===== src/rtl/mips_pkg.sv =====
// mips_pkg: shared constants for the multi-cycle MIPS-subset control path.
// Holds opcode/funct codes, FSM state codes, datapath select encodings and the
// one-hot instruction class produced by mc_decode.
package mips_pkg;

  // Opcodes (IR[31:26])
  localparam logic [5:0] OP_RTYPE = 6'b000000;
  localparam logic [5:0] OP_ORI   = 6'b001101;
  localparam logic [5:0] OP_LW    = 6'b100011;
  localparam logic [5:0] OP_SW    = 6'b101011;
  localparam logic [5:0] OP_BEQ   = 6'b000100;
  localparam logic [5:0] OP_LUI   = 6'b001111;
  localparam logic [5:0] OP_J     = 6'b000010;
  localparam logic [5:0] OP_JAL   = 6'b000011;

  // R-type funct codes (IR[5:0])
  localparam logic [5:0] FN_ADDU = 6'b100001;
  localparam logic [5:0] FN_SUBU = 6'b100011;
  localparam logic [5:0] FN_JR   = 6'b001000;

  // FSM state codes; 5-7 are unreachable
  typedef enum logic [2:0] {
    S_FETCH  = 3'd0,
    S_DECODE = 3'd1,
    S_EXEC   = 3'd2,
    S_MEM    = 3'd3,
    S_WB     = 3'd4
  } state_e;

  // npc_sel encodings
  localparam logic [1:0] NPC_PC4    = 2'd0;
  localparam logic [1:0] NPC_BRANCH = 2'd1;
  localparam logic [1:0] NPC_JIMM   = 2'd2;
  localparam logic [1:0] NPC_RS     = 2'd3;

  // GRF write-address select
  localparam logic [1:0] A3_RT  = 2'd0;
  localparam logic [1:0] A3_RD  = 2'd1;
  localparam logic [1:0] A3_RA  = 2'd2;

  // GRF write-data select
  localparam logic [1:0] WD_ALU = 2'd0;
  localparam logic [1:0] WD_DM  = 2'd1;
  localparam logic [1:0] WD_PC  = 2'd2;

  // ALU operation
  localparam logic [1:0] ALU_ADD = 2'd0;
  localparam logic [1:0] ALU_SUB = 2'd1;
  localparam logic [1:0] ALU_OR  = 2'd2;
  localparam logic [1:0] ALU_LUI = 2'd3;

  // One-hot instruction class; all-zero when the instruction is unsupported
  typedef struct packed {
    logic addu;
    logic subu;
    logic jr;
    logic ori;
    logic lw;
    logic sw;
    logic beq;
    logic lui;
    logic j;
    logic jal;
  } instr_cls_t;

endpackage


===== src/rtl/mc_decode.sv =====
// mc_decode: combinational instruction classifier.
// Ports:
//   opcode_i  - IR[31:26]
//   funct_i   - IR[5:0], only meaningful for R-type
//   cls_o     - one-hot instruction class (all zero when unsupported)
//   illegal_o - high for an unsupported opcode, or R-type with unsupported funct
module mc_decode
  import mips_pkg::*;
(
  input  logic [5:0] opcode_i,
  input  logic [5:0] funct_i,
  output instr_cls_t cls_o,
  output logic       illegal_o
);

  always_comb begin
    cls_o     = '0;
    illegal_o = 1'b0;
    case (opcode_i)
      OP_RTYPE: begin
        case (funct_i)
          FN_ADDU: cls_o.addu = 1'b1;
          FN_SUBU: cls_o.subu = 1'b1;
          FN_JR:   cls_o.jr   = 1'b1;
          default: illegal_o  = 1'b1;
        endcase
      end
      OP_ORI:  cls_o.ori = 1'b1;
      OP_LW:   cls_o.lw  = 1'b1;
      OP_SW:   cls_o.sw  = 1'b1;
      OP_BEQ:  cls_o.beq = 1'b1;
      OP_LUI:  cls_o.lui = 1'b1;
      OP_J:    cls_o.j   = 1'b1;
      OP_JAL:  cls_o.jal = 1'b1;
      default: illegal_o = 1'b1;
    endcase
  end

endmodule


===== src/rtl/mc_ctrl.sv =====
// mc_ctrl: multi-cycle main controller (fetch/decode/exec/mem/wb).
// Drives all datapath selects and write enables; stalls on imem_ready in
// S_FETCH and on dmem_ready in S_MEM.
// Ports:
//   clk, reset             - clock, asynchronous active-high reset
//   opcode, funct          - fields of the IR register
//   zero                   - ALU equal flag (used by beq in S_EXEC)
//   imem_ready, dmem_ready - memory handshakes
//   pc_we, ir_we, grf_we, dm_we - write enables
//   npc_sel, GRF_A3_sel, GRF_WD_sel, alu_op, alusrc, ext_op - datapath selects
//   illegal                - pulse in S_DECODE for an unsupported instruction
//   state                  - current state code (debug)
//   instr_done             - pulse in the last cycle of each instruction
module mc_ctrl
  import mips_pkg::*;
#(
  parameter int unsigned STATE_W = 3
) (
  input  logic               clk,
  input  logic               reset,
  input  logic [5:0]         opcode,
  input  logic [5:0]         funct,
  input  logic               zero,
  input  logic               imem_ready,
  input  logic               dmem_ready,
  output logic               pc_we,
  output logic               ir_we,
  output logic               grf_we,
  output logic               dm_we,
  output logic [1:0]         npc_sel,
  output logic [1:0]         GRF_A3_sel,
  output logic [1:0]         GRF_WD_sel,
  output logic [1:0]         alu_op,
  output logic               alusrc,
  output logic               ext_op,
  output logic               illegal,
  output logic [STATE_W-1:0] state,
  output logic               instr_done
);

  state_e     state_q, state_d;
  instr_cls_t cls;
  logic       dec_illegal;

  // Ungated enables; reset masks them below so nothing is written while the
  // FSM is held in S_FETCH by reset.
  logic pc_we_c, ir_we_c, grf_we_c, dm_we_c, illegal_c, done_c;

  mc_decode u_decode (
    .opcode_i  (opcode),
    .funct_i   (funct),
    .cls_o     (cls),
    .illegal_o (dec_illegal)
  );

  always_ff @(posedge clk or posedge reset) begin
    if (reset) begin
      state_q <= S_FETCH;
    end else begin
      state_q <= state_d;
    end
  end

  always_comb begin
    state_d    = state_q;
    pc_we_c    = 1'b0;
    ir_we_c    = 1'b0;
    grf_we_c   = 1'b0;
    dm_we_c    = 1'b0;
    illegal_c  = 1'b0;
    done_c     = 1'b0;
    npc_sel    = NPC_PC4;
    GRF_A3_sel = A3_RT;
    GRF_WD_sel = WD_ALU;
    alu_op     = ALU_ADD;
    alusrc     = 1'b0;
    ext_op     = 1'b0;

    case (state_q)
      S_FETCH: begin
        if (imem_ready) begin
          ir_we_c = 1'b1;
          pc_we_c = 1'b1;
          npc_sel = NPC_PC4;
          state_d = S_DECODE;
        end
      end

      S_DECODE: begin
        if (dec_illegal) begin
          // Unsupported instruction retires as a NOP
          illegal_c = 1'b1;
          done_c    = 1'b1;
          state_d   = S_FETCH;
        end else if (cls.j) begin
          pc_we_c = 1'b1;
          npc_sel = NPC_JIMM;
          done_c  = 1'b1;
          state_d = S_FETCH;
        end else if (cls.jal) begin
          // PC already holds PC+4, so the link value is captured on this edge
          pc_we_c    = 1'b1;
          npc_sel    = NPC_JIMM;
          grf_we_c   = 1'b1;
          GRF_A3_sel = A3_RA;
          GRF_WD_sel = WD_PC;
          done_c     = 1'b1;
          state_d    = S_FETCH;
        end else if (cls.jr) begin
          pc_we_c = 1'b1;
          npc_sel = NPC_RS;
          done_c  = 1'b1;
          state_d = S_FETCH;
        end else begin
          state_d = S_EXEC;
        end
      end

      S_EXEC: begin
        state_d = S_FETCH;
        if (cls.addu) begin
          alu_op  = ALU_ADD;
          state_d = S_WB;
        end else if (cls.subu) begin
          alu_op  = ALU_SUB;
          state_d = S_WB;
        end else if (cls.ori) begin
          alu_op  = ALU_OR;
          alusrc  = 1'b1;
          state_d = S_WB;
        end else if (cls.lui) begin
          alu_op  = ALU_LUI;
          alusrc  = 1'b1;
          state_d = S_WB;
        end else if (cls.lw || cls.sw) begin
          alu_op  = ALU_ADD;
          alusrc  = 1'b1;
          ext_op  = 1'b1;
          state_d = S_MEM;
        end else if (cls.beq) begin
          alu_op  = ALU_SUB;
          ext_op  = 1'b1;
          npc_sel = NPC_BRANCH;
          pc_we_c = zero;
          done_c  = 1'b1;
        end
      end

      S_MEM: begin
        if (cls.sw) begin
          // Write strobe held until the memory accepts it
          dm_we_c = 1'b1;
          if (dmem_ready) begin
            done_c  = 1'b1;
            state_d = S_FETCH;
          end
        end else if (cls.lw) begin
          if (dmem_ready) begin
            state_d = S_WB;
          end
        end else begin
          state_d = S_FETCH;
        end
      end

      S_WB: begin
        state_d = S_FETCH;
        if (cls.addu || cls.subu) begin
          grf_we_c   = 1'b1;
          GRF_A3_sel = A3_RD;
          GRF_WD_sel = WD_ALU;
          done_c     = 1'b1;
        end else if (cls.ori || cls.lui) begin
          grf_we_c   = 1'b1;
          GRF_A3_sel = A3_RT;
          GRF_WD_sel = WD_ALU;
          done_c     = 1'b1;
        end else if (cls.lw) begin
          grf_we_c   = 1'b1;
          GRF_A3_sel = A3_RT;
          GRF_WD_sel = WD_DM;
          done_c     = 1'b1;
        end
      end

      default: state_d = S_FETCH;
    endcase
  end

  assign pc_we      = pc_we_c   & ~reset;
  assign ir_we      = ir_we_c   & ~reset;
  assign grf_we     = grf_we_c  & ~reset;
  assign dm_we      = dm_we_c   & ~reset;
  assign illegal    = illegal_c & ~reset;
  assign instr_done = done_c    & ~reset;
  assign state      = reset ? '0 : STATE_W'(state_q);

endmodule


===== config.mk =====
export PLATFORM = asap7
export DESIGN_NAME = mc_ctrl
export DESIGN_NICKNAME = d
export VERILOG_FILES = /design/src/rtl/mips_pkg.sv /design/src/rtl/mc_decode.sv /design/src/rtl/mc_ctrl.sv
export SDC_FILE = /design/constraint.sdc
export NUM_CORES = 1
export LEC_CHECK = 0
export BUFFER_PORTS_ARGS = -buffer_cell BUFx4_ASAP7_75t_R
export CAP_MARGIN = 15
export CORE_AREA = 1.5 1.5 7.1 7.3
export CORNER = BC
export CTS_BUF_LIST = BUFx4_ASAP7_75t_R
export DETAILED_ROUTE_END_ITERATION = 10
export DIE_AREA = 0 0 8.6 8.8
export PLACE_DENSITY = 0.68
export SLEW_MARGIN = 10
export SYNTH_ARGS = -nofsm -noshare
export SYNTH_HDL_FRONTEND = slang
export SYNTH_HIERARCHICAL = 1
export SYNTH_MINIMUM_KEEP_SIZE = 0
export SYNTH_SLANG_ARGS = --single-unit

===== constraint.sdc =====
# times in ps, capacitances in fF
create_clock -name clk -period 180 [get_ports clk]
set_input_delay 9 -clock clk [delete_from_list [all_inputs] [get_ports clk]]
set_output_delay 9 -clock clk [all_outputs]
set_load 5 [all_outputs]

==> results of run 1 <==
-- cell families (layout without fill, tap and decap cells) --
group | count (synthesis) | in the layout | synth area share, %
buf+inv | 28 | 105 | 15.6
simple gates | 60 | 60 | 55.1
compound gates | 17 | 17 | 18.1
other cells | 1 | 3 | 0.414
flops | 3 | 3 | 10.8
-- worst max path at each step --
stage / end / slack (ps) / cells after the start / startpoint
2_1_floorplan: grf_we / -7 / 8 / funct[0]
3_3_place_gp: npc_sel[0] / -35 / 10 / funct[0]
3_5_place_dp: npc_sel[0] / -37 / 10 / funct[0]
4_1_cts: npc_sel[0] / -24 / 10 / funct[4]
5_1_grt: npc_sel[0] / -26 / 10 / funct[0]
6_report: npc_sel[0] / -23 / 10 / funct[0]
-- where the power goes --
part | switching, W | internal (W) | total [W]
combinational | 0.0000338 | 0.0000465 | 0.0000804
clock | 0.0000133 | 0.0000524 | 0.0000656
sequential | 0.000000998 | 0.0000168 | 0.0000178
total | 0.0000481 | 0.000116 | 0.000164
-- final cells by class --
| class | count | area share [%] |
|---|---|---|
| sequential | 3 | 5.41 |
| clock buffer | 4 | 1.94 |
| tie | 3 | 0.625 |
| inverter | 23 | 5.41 |
| timing repair buffer | 78 | 40.8 |
| multi-input combinational | 77 | 40.0 |
| tap | 42 | 5.83 |
-- Yosys cell counts (3+ instances only) --
cell / instances
INVx1: 19
AND3x1: 13
NOR2x1: 11
OA21x2: 8
OR3x1: 6
AND2x2: 5
AND4x1: 5
AND4x2: 5
AO21x1: 4
NAND2x1: 4
DFFASRHQNx1: 3
-- layer usage --
layer | routed length, um | up-vias | share of wire [%] | track usage, %
M2 | 110 | 613 | 35 | 9.85
M5 | 7 | 0 | 2.2 | 1.10
M7 | 0 | - | 0 | 0
M6 | 0 | 0 | 0 | 0
M4 | 27 | 14 | 8.6 | 2.54
M1 | - | 526 | - | -
M3 | 168 | 54 | 54 | 11.8
-- what timing repair did --
item	4_1_cts	5_1_grt
resized for setup	43	13
setup buffers	6	5
pin swaps	16	17
hold buffers	1	0
endpoints found under the hold margin	3	0
setup endpoints to repair	14	16
-- per-stage QoR --
| stage | hold WS, ps | util, % |
|---|---|---|
| 6_report | 4.99 | 66.6 |
| 5_1_grt | 6.56 | 66.6 |
| 4_1_cts | 3.00 | 63.9 |
| 3_5_place_dp | 26.5 | 57.0 |
| 3_3_place_gp | 26.1 | 57.0 |
| 2_1_floorplan | 6.57 | - |
-- layout by cell type (no fill, tap or decap), drive strengths merged --
cell type | Yosys | layout
BUF | 5 | 82
INV | 23 | 23
AND3 | 14 | 14
NOR2 | 11 | 11
AND4 | 10 | 10
OA21 | 8 | 8
OR3 | 8 | 8
AND2 | 6 | 6
NAND2 | 4 | 4
AO21 | 4 | 4
OR4 | 4 | 4
DFFASRHQN | 3 | 3
TIEHI | 1 | 3
OA211 | 2 | 2
OR2 | 2 | 2
OR5 | 1 | 1
OA31 | 1 | 1
AOI211 | 1 | 1
OAI21 | 1 | 1
-- worst register-to-register path, stage by stage (launching register included) --
cell,delay [ps]
DFFASRHQNx1,57
INVx3,12
BUFx6f,14
AND3x1,22
AND3x1,23
OR3x2,15
==> summary.md, run 1 <==
| Metric | Value |
|---|---|
| Status | `finished, violations left` |
| Violated checks | `setup timing` |
| Pin count of the biggest net entering global routing | `9` |
| Placer Congestion | `0.501` |
| CP max stage delay | `30 ps` |
| Final setup TNS | `-161 ps` |
| Top flop regs | `state_q x3` |
| Post-Syn Instances | `109` |
| Die area | `75.7 sq um` |
| Filler cells | `183` |
| Maximum vdd drop | `5.99 mV` |
| Setup slack, reg-to-reg | `25 ps` |
| CTS Sinks | `3` |
| Global-route wire length before repair | `534 um` |
| Drt drc | `0` |
| WP buf/inv | `3` |
| Area taken by multi-input logic gates | `8.40 sq um` |
| Post-DP Area | `18.0 sq um` |
| PD cells | `7800 mW/mm^2` |
| Area growth syn-to-layout | `99.0%` |
| MaxCap Viol Count | `0` |
| Storage cell area | `1.14 sq um` |
| WL/cell | `1.37 um` |
| Final setup violation count | `13` |
| Period utilization | `113%` |
| First-pass DRT Iterations | `3` |
| Reg2reg end | `state_q[1]` |
| Pleak | `18.1 nW` |
| Leading area contributor after synthesis | `AND3x1` |
| Max reg flops | `3` |
| CP max-delay cell | `AND4x2` |
| Die H | `8.80 um` |
| Fraction of registers with async set/reset | `100%` |
| Reg clk slew, reported paths | `7 ps` |
| Fin worst setup slack | `-23.4 ps` |
| Tightest Pin Transition | `46.1 ps` |
| CP Launch Type | `input pin` |
| Share of cells above drive strength 1 | `64.4%` |
| CP Capture Type | `primary output` |
| Worst rel slew slack | `85.6%` |
| Worst path cell trace | `BUFx6f, OR4x1, OR3x1, AND4x1, OR3x1, INVx1, AND4x2, AND4x2, OR2x6, BUFx6f` |
| Overall Global Routing Usage | `5.26%` |
| Initial core utilization | `33.5%` |
| YS warnings | `33` |
| Crit Path Max Fanout | `5` |
| Pre-CTS setup slack | `-37.4 ps` |
| Fin crit period | `203 ps` |
| Dominant cells by area after synthesis | `AND3x1 (11%), DFFASRHQNx1 (11%), NOR2x1 (9.1%)` |
| Vias in the first global route | `1222` |
| Clock Path Buffers | `2` |
| Clock Latency Late Sink | `33 ps` |
| Register-to-Register Path Depth | `5` |
| CTS Buf Count | `3` |
| Cell family with most CP delay | `simple AND/OR/NAND/NOR gates` |
| Reg-to-reg startpoint | `state_q[1]` |
| Gr ovfl total | `0` |
| Post-Layout Cell Count | `230` |
| Hpwl dp | `274 um` |
| Final Hold Viols | `0` |
| Synth top area share | `10.8%` |
| Unique masters post-synth | `30` |
| Fmax | `4920 MHz` |
| RSZ-0062 raised after global routing | `true` |
| Hold crit path type | `in -> async` |
| Site Rows | `21` |
| Core area | `31.5 sq um` |
| Port Buf Inserts | `35` |
| H-tree levels | `1` |
| Count of state elements after synthesis | `3` |
| Clock Tree Root | `BUFx4` |
| Fin. max-slew vios | `0` |
| Syn Std Cell Area | `10.6 sq um` |
| I/O pin total | `36` |
| TritonCTS clock tree | `done` |
| Register area share after synthesis | `10.8%` |
| Detail Route Antenna Nets | `0` |
| Critical path data required time | `171 ps` |
| Power Total | `0.000164 W` |
| Post-Route WL | `314 um` |
| Via count | `1207` |
| Die Width | `8.60 um` |
| Initial DRC Count | `9` |
| Arrival time at the worst endpoint | `194 ps` |
| Antenna diode count | `0` |
| Design area | `21.0 sq um` |
| Syn_area_per_cell | `0.0968 sq um` |
| Vias/cell | `5.25` |
| Inst Count DP | `215` |
| Final Skew | `0.580 ps` |
| CP Class | `in -> out` |
| Ys flop type | `DFFASRHQNx1` |
| Largest Register | `state_q` |
| Nets | `206` |
No activity file was read; power rests on OpenSTA's default activity.
==> inputs of run 2 (changes only) <==
--- a/config.mk
+++ b/config.mk
@@ -7,12 +7,12 @@
 export LEC_CHECK = 0
 export BUFFER_PORTS_ARGS = -buffer_cell BUFx4_ASAP7_75t_R
 export CAP_MARGIN = 15
-export CORE_AREA = 1.5 1.5 7.1 7.3
+export CORE_AREA = 1.5 1.5 6.5 6.7
 export CORNER = BC
 export CTS_BUF_LIST = BUFx4_ASAP7_75t_R
 export DETAILED_ROUTE_END_ITERATION = 10
-export DIE_AREA = 0 0 8.6 8.8
-export PLACE_DENSITY = 0.68
+export DIE_AREA = 0 0 8 8.2
+export PLACE_DENSITY = 0.8
 export SLEW_MARGIN = 10
 export SYNTH_ARGS = -nofsm -noshare
 export SYNTH_HDL_FRONTEND = slang
==> constraint.sdc (replaced) <==
# times in ps, capacitances in fF
create_clock -name clk -period 180 [get_ports clk]
set_input_delay 9 -clock clk [delete_from_list [all_inputs] [get_ports clk]]
set_output_delay 9 -clock clk [all_outputs]
set_load 1 [all_outputs]
==> run 2 against run 1 <==
The run still ends with setup timing unresolved; die area decreased by 13%; wire length increased by 6.4%; first-iteration DRC count increased to 2.6 times the previous value; critical endpoint unchanged.
==> summary.md, run 2 (synthesized netlist as in run 1, its figures left out) <==
| Metric | Value |
|---|---|
| Status | `finished, violations left` |
| Violated checks | `setup timing` |
| Reg2reg end | `state_q[1]` |
| Global-route wire length before repair | `566 um (+6.0%)` |
| Post-DP Area | `17.5 sq um (-2.4%)` |
| Post-Route WL | `334 um (+6.4%)` |
| Hpwl dp | `270 um (-1.6%)` |
| Gr ovfl total | `0 (unchanged)` |
| Filler cells | `129 (-30%)` |
| Final Hold Viols | `0 (unchanged)` |
| Final setup violation count | `11 (-2)` |
| CTS Buf Count | `3 (unchanged)` |
| Design area | `20.3 sq um (-3.3%)` |
| Antenna diode count | `0 (unchanged)` |
| Clock Latency Late Sink | `33 ps (about the same)` |
| Clock Tree Root | `BUFx4` |
| Vias/cell | `5.61 (+6.8%)` |
| Detail Route Antenna Nets | `0 (unchanged)` |
| Core area | `24.1 sq um (-23%)` |
| Pleak | `17.4 nW (-3.9%)` |
| MaxCap Viol Count | `0 (unchanged)` |
| Via count | `1250 (+3.6%)` |
| Site Rows | `18 (-14%)` |
| I/O pin total | `36 (unchanged)` |
| Placer Congestion | `0.535 (+6.9%)` |
| Tightest Pin Transition | `43.7 ps (-2.44 ps)` |
| Fin. max-slew vios | `0 (unchanged)` |
| Die area | `65.6 sq um (-13%)` |
| Top flop regs | `state_q x3` |
| WP buf/inv | `3 (unchanged)` |
| Die H | `8.20 um (-6.8%)` |
| Overall Global Routing Usage | `6.45% (+1.2 points)` |
| Worst path cell trace | `BUFx6f, OR4x1, OR3x1, AND4x1, OR3x1, INVx1, AND4x2, AND4x2, OR2x2, BUFx6f` |
| Final Skew | `0.444 ps (-0.136 ps)` |
| Fin worst setup slack | `-19.8 ps (+3.65 ps)` |
| Reg clk slew, reported paths | `7 ps (about the same)` |
| Drt drc | `0 (unchanged)` |
| WL/cell | `1.50 um (+9.7%)` |
| Max layer used | `M5` |
| CP Capture Type | `primary output` |
| H-tree levels | `1 (unchanged)` |
| CTS Sinks | `3 (unchanged)` |
| Port Buf Inserts | `35 (unchanged)` |
| Pin count of the biggest net entering global routing | `9 (unchanged)` |
| Vias in the first global route | `1296 (+6.1%)` |
| Setup crit end | `npc_sel[0]` |
| Die Width | `8 um (-7.0%)` |
| Pre-CTS setup slack | `-30.4 ps (+7.03 ps)` |
| Commonest cells after routing, fill and taps aside | `BUFx3 (37), BUFx6f (19), BUFx4 (17), INVx1 (16), AND3x1 (12)` |
| Initial DRC Count | `23 (+14)` |
| Crit Path Max Fanout | `5 (unchanged)` |
| CP max-delay cell | `AND4x2` |
| Initial core utilization | `43.7% (+10 points)` |
| Period utilization | `111% (-2.0 points)` |
| Area growth syn-to-layout | `92.5%` |
| Critical path data required time | `171 ps (about the same)` |
| Max reg flops | `3 (unchanged)` |
| M2 WL | `113 um (+2.7%)` |
| WL M4 | `31 um (+15%)` |
| Arrival time at the worst endpoint | `191 ps (-4 ps)` |
| Critical path depth | `10 (unchanged)` |
| Cell family with most CP delay | `simple AND/OR/NAND/NOR gates` |
| Nets | `205 (-0.49%)` |
| Register-to-Register Path Depth | `5 (unchanged)` |
| CP max stage delay | `30 ps (about the same)` |
| Hold crit path type | `in -> async` |
| Setup slack, reg-to-reg | `28 ps (+4 ps)` |
| CP Launch Type | `input pin` |
| Clock Path Buffers | `2 (unchanged)` |
| Worst rel slew slack | `86.4% (+0.76 points)` |
| Crit path launch | `funct[4]` |
| Share of cells above drive strength 1 | `64.2% (-0.19 points)` |
| Largest Register | `state_q` |
| PD cells | `7770 mW/mm^2 (-0.41%)` |
| First-pass DRT Iterations | `2 (-1)` |
| TritonCTS clock tree | `done` |
| Commonest non-fill, non-tap cell in the layout | `BUFx3` |
| Fin crit period | `200 ps (-3.65 ps)` |
| CP Class | `in -> out` |
| Fmax | `5010 MHz (+1.8%)` |
| Reg-to-reg startpoint | `state_q[0]` |
| M3 wire len | `179 um (+6.5%)` |
| RSZ-0062 raised after global routing | `true` |
| Maximum vdd drop | `3.76 mV (-37%)` |
==> run 2: worst min-delay path by stage <==
stage | from | end | slack, ps | depth (start not counted)
finish | reset | state_q[2] | 4 | 3
floorplan | reset | state_q[0] | 7 | 1
global placement | reset | state_q[2] | 26 | 2
CTS | reset | state_q[2] | 3 | 3
global route | reset | state_q[2] | 5 | 3
detailed placement | reset | state_q[2] | 26 | 2
==> run 2: stage by stage <==
step	cells	hold WS [ps]	TNS [ps]	total power, W	utilization (%)
after floorplan	111	6.57	0	0.0000487	-
after global placement	209	26.0	-282	0.0000817	72.6
after detailed placement	209	26.0	-313	0.0000826	72.6
after CTS	223	2.71	-112	0.000157	83.5
after global routing	223	5.45	-169	0.000163	84.2
final	223	3.61	-122	0.000158	84.2
==> run 2: tightest hold or removal path, cell delays in order <==
cell and delay (ps):
BUFx2 11, BUFx4 19, INVx1 18
==> run 2: cell type report <==
type / count / area, sq um / share of cell area (%)
repair buffers: 77 / 8.37 / 41.2
multi-input cells: 77 / 8.08 / 39.7
inverters: 23 / 1.15 / 5.67
flip-flops and latches: 3 / 1.14 / 5.60
well taps: 36 / 1.05 / 5.16
clock buffers: 4 / 0.408 / 2.01
tie cells: 3 / 0.131 / 0.646
==> run 2: what timing repair did <==
action                                 4_1_cts  5_1_grt
setup buffers                               10        1
pin swaps                                   19       12
endpoints found under the hold margin        3        0
resized for setup                           46        6
gates cloned                                 0        0
setup endpoints to repair                   12       15
hold buffers                                 1        0
==> run 2: power by group <==
group | internal [W] | switching (W)
logic | 0.0000450 | 0.0000297
registers | 0.0000169 | 0.000000560
clock network | 0.0000524 | 0.0000134
==> run 2: per-layer routing <==
| layer | global-route usage (%) | up-vias |
|---|---|---|
| M2 | 10.8 | 651 |
| M3 | 15.5 | 61 |
| M1 | - | 524 |
| M6 | 0 | 0 |
| M7 | 0 | - |
| M4 | 3.09 | 14 |
| M5 | 1.58 | 0 |
==> inputs of run 3 (changes only) <==
--- a/config.mk
+++ b/config.mk
@@ -5,17 +5,19 @@
 export SDC_FILE = /design/constraint.sdc
 export NUM_CORES = 1
 export LEC_CHECK = 0
+export ABC_AREA = 1
 export BUFFER_PORTS_ARGS = -buffer_cell BUFx4_ASAP7_75t_R
 export CAP_MARGIN = 15
-export CORE_AREA = 1.5 1.5 6.5 6.7
+export CORE_AREA = 1.5 1.5 7.3 7.5
 export CORNER = BC
 export CTS_BUF_LIST = BUFx4_ASAP7_75t_R
 export DETAILED_ROUTE_END_ITERATION = 10
-export DIE_AREA = 0 0 8 8.2
-export PLACE_DENSITY = 0.8
+export DIE_AREA = 0 0 8.8 9
+export PLACE_DENSITY = 0.77
 export SLEW_MARGIN = 10
 export SYNTH_ARGS = -nofsm -noshare
 export SYNTH_HDL_FRONTEND = slang
 export SYNTH_HIERARCHICAL = 1
 export SYNTH_MINIMUM_KEEP_SIZE = 0
 export SYNTH_SLANG_ARGS = --single-unit
+export TNS_END_PERCENT = 100
==> run 3 against run 2 <==
Via count up 5.2%; the run still ends with setup timing unresolved; synthesized area up 35%; clock power about the same; hold slack better by 0.37 ps; critical endpoint is now grf_we; final cell count up 9.4%; die area up 21%; utilization down 13 points; design area up 14%.
==> summary.md, run 3 <==
| Metric | Value |
|---|---|
| Status | `finished, violations left` |
| Violated checks | `setup timing` |
| Synth top area share | `14.7% (+3.9 points)` |
| Commonest non-fill, non-tap cell in the layout | `BUFx4` |
| Pin count of the biggest net entering global routing | `8 (-1)` |
| Post-Layout Cell Count | `244 (+9.4%)` |
| Clock Latency Late Sink | `33 ps (about the same)` |
| Core area | `32.8 sq um (+36%)` |
| Cell family with most CP delay | `buffers and inverters` |
| Arrival time at the worst endpoint | `175 ps (-15 ps)` |
| Die H | `9 um (+9.8%)` |
| Placer Congestion | `0.491 (-8.3%)` |
| Inst Count DP | `226 (+8.1%)` |
| CTS Buf Count | `3 (unchanged)` |
| CTS Sinks | `3 (unchanged)` |
| Reg-to-reg startpoint | `state_q[0]` |
| Share of cells above drive strength 1 | `55.0% (-9.2 points)` |
| CP Class | `reg -> out` |
| Final Skew | `0.658 ps (+0.214 ps)` |
| Critical path data required time | `171 ps (about the same)` |
| Pleak | `17.9 nW (+2.5%)` |
| Crit Path Max Fanout | `4 (-1)` |
| Worst rel slew slack | `90.0% (+3.6 points)` |
| Reg clk slew, reported paths | `8 ps (about the same)` |
| I/O pin total | `36 (unchanged)` |
| Filler cells | `178 (+38%)` |
| Reg2reg end | `state_q[0]` |
| Commonest cells after routing, fill and taps aside | `BUFx4 (29), BUFx3 (28), NOR2x1 (22), INVx1 (17), NAND2x1 (12)` |
| Fraction of registers with async set/reset | `100% (unchanged)` |
| TritonCTS clock tree | `done` |
| Design area | `23.2 sq um (+14%)` |
| Power Total | `0.000310 W (+96%)` |
| Register-to-Register Path Depth | `10 (+5)` |
| Vias/cell | `5.39 (-3.9%)` |
| Nets | `220 (+7.3%)` |
| RSZ-0062 raised after global routing | `true` |
| Tightest Pin Transition | `32.1 ps (-11.6 ps)` |
| CP max-delay cell | `DFFASRHQNx1` |
| Initial DRC Count | `11 (-52%)` |
| First-pass DRT Iterations | `2 (unchanged)` |
| Post-Route WL | `358 um (+7.2%)` |
| Vias in the first global route | `1361 (+5.0%)` |
| Area taken by multi-input logic gates | `12.0 sq um (+48%)` |
| YS warnings | `33 (unchanged)` |
| Syn Std Cell Area | `14.3 sq um (+35%)` |
| Hold Slack | `3.97 ps (+0.365 ps)` |
| Area growth syn-to-layout | `62.5%` |
| Die area | `79.2 sq um (+21%)` |
| Final setup violation count | `7 (-4)` |
| CP Launch Type | `register` |
| Post-Syn Instances | `131 (+20%)` |
| Drt drc | `0 (unchanged)` |
| Count of state elements after synthesis | `3 (unchanged)` |
| Fmax | `5420 MHz (+8.3%)` |
| Gr ovfl total | `0 (unchanged)` |
| Overall Global Routing Usage | `5.48% (-0.97 points)` |
| H-tree levels | `1 (unchanged)` |
| Period utilization | `102% (-8.5 points)` |
| Final Hold Viols | `0 (unchanged)` |
| Unique masters post-synth | `29 (-3.3%)` |
| Dominant cells by area after synthesis | `NOR2x1 (15%), NAND3x1 (12%), NAND2x1 (8.0%)` |
| Port Buf Inserts | `35 (unchanged)` |
| WL/cell | `1.47 um (-2.0%)` |
| Syn_area_per_cell | `0.109 sq um (+13%)` |
| Clock Path Buffers | `2 (unchanged)` |
| Ys flop type | `DFFASRHQNx1` |
| Max reg flops | `3 (unchanged)` |
| Detail Route Antenna Nets | `0 (unchanged)` |
| Setup slack, reg-to-reg | `18 ps (-11 ps)` |
| PD cells | `13300 mW/mm^2 (+72%)` |
| Via count | `1315 (+5.2%)` |
| Post-DP Area | `20.3 sq um (+16%)` |
| Register area share after synthesis | `7.97% (-2.8 points)` |
| Util after Layout | `70.8% (-13 points)` |
| Top cells by count, synth | `NOR2x1 (24), INVx1 (20), NAND2x1 (13)` |
| Hold crit path type | `in -> async` |
| Clock Tree Root | `BUFx4` |
| Global-route wire length before repair | `568 um (+0.35%)` |
| CP max stage delay | `37 ps (+7 ps)` |
| Die Width | `8.80 um (+10%)` |
| Most frequent cell after synthesis | `NOR2x1` |
| CP Capture Type | `primary output` |
| Hpwl dp | `302 um (+12%)` |
| Leading area contributor after synthesis | `NOR2x1` |
| Maximum vdd drop | `11.8 mV (+210%)` |
| Fin worst setup slack | `-4.45 ps (+15.3 ps)` |
| Fin crit period | `184 ps (-15.3 ps)` |
| Initial core utilization | `43.6% (-0.15 points)` |
| WP buf/inv | `3 (unchanged)` |
| MaxCap Viol Count | `0 (unchanged)` |
| Worst path cell trace | `BUFx3, BUFx6f, NAND3x2, NOR3x1, NAND2x1, AOI21x1, BUFx4f` |
| Antenna diode count | `0 (unchanged)` |
| Storage cell area | `1.14 sq um (unchanged)` |
| Top flop regs | `state_q x3` |
| Fin. max-slew vios | `0 (unchanged)` |
| Largest Register | `state_q` |
| Site Rows | `21 (+3)` |
[run 3: cell count changes in the layout (fill, tap and decap cells not counted), sizes merged, moves of 3 or more]
cell,before,now
OR4,4,0
OR3,8,0
OA21,8,1
AND3,14,5
AO21,4,1
AND4,10,5
BUF,81,74
NOR3,0,4
AOI21,0,9
NOR2,11,31
NAND3,0,12
NAND2,4,17
[run 3: cell type report]
type	count	share of cell area [%]
Multi-Input combinational cell	99	51.5
Sequential cell	3	4.90
Timing Repair Buffer	70	31.0
Clock buffer	4	1.76
Tap cell	42	5.28
Inverter	23	4.90
Tie cell	3	0.566
[run 3: cells by family (layout without fill, tap and decap cells)]
logic type / after synthesis / in the layout / synth area share (%)
buffers and inverters: 28 / 97 / 12.5
AOI/OAI and AO/OA: 16 / 16 / 13.5
and+or+nand+nor: 83 / 83 / 65.8
DFF: 3 / 3 / 7.97
other: 1 / 3 / 0.306
[run 3: where the power goes]
part | internal [W] | leakage, nW | total (W) | switching (W)
clock network | 0.0000524 | 0.304 | 0.0000655 | 0.0000132
registers | 0.0000255 | 0.317 | 0.0000281 | 0.00000260
logic | 0.000103 | 17.2 | 0.000216 | 0.000113
[run 3: worst max-delay path by stage]
stage	from	to	slack, ps	cells after the start
after floorplan	opcode[5]	instr_done	26	9
after global placement	opcode[5]	instr_done	0.3	11
after detailed placement	funct[4]	instr_done	-1	12
after CTS	state_q[2]	GRF_WD_sel[1]	-4	7
after global routing	state_q[2]	grf_we	-9	7
final	state_q[2]	grf_we	-4	7
[run 3: per-stage QoR]
stage               setup TNS, ps  worst slack [ps]
detailed placement          -2.32             -1.38
global placement                0             0.315
finish                      -17.5             -4.45
CTS                         -15.7             -4.41
global route                -54.4             -8.74
floorplan                       0              26.1
[run 3: tightest hold or removal path, delay by kind of cell]
kind,cells,cell delay (ps)
buffers and inverters,3,47
[run 3: routing by layer]
layer	vias to the layer above	share of wire [%]	track usage (%)	wire length, um
M3	60	55	13.3	196
M5	0	5.6	2.35	20
M2	687	34	9.83	120
M6	0	0	0	0
M7	-	0	0	0
M1	550	-	-	-
M4	18	5.6	0.878	20
[run 3: what timing repair did]
action | in CTS | in global routing
pin swaps | 6 | 10
setup buffers | 9 | 4
hold endpoints to repair | 3 | 0
gates resized for setup | 15 | 13
setup endpoints to repair | 13 | 12
hold buffers | 1 | 0
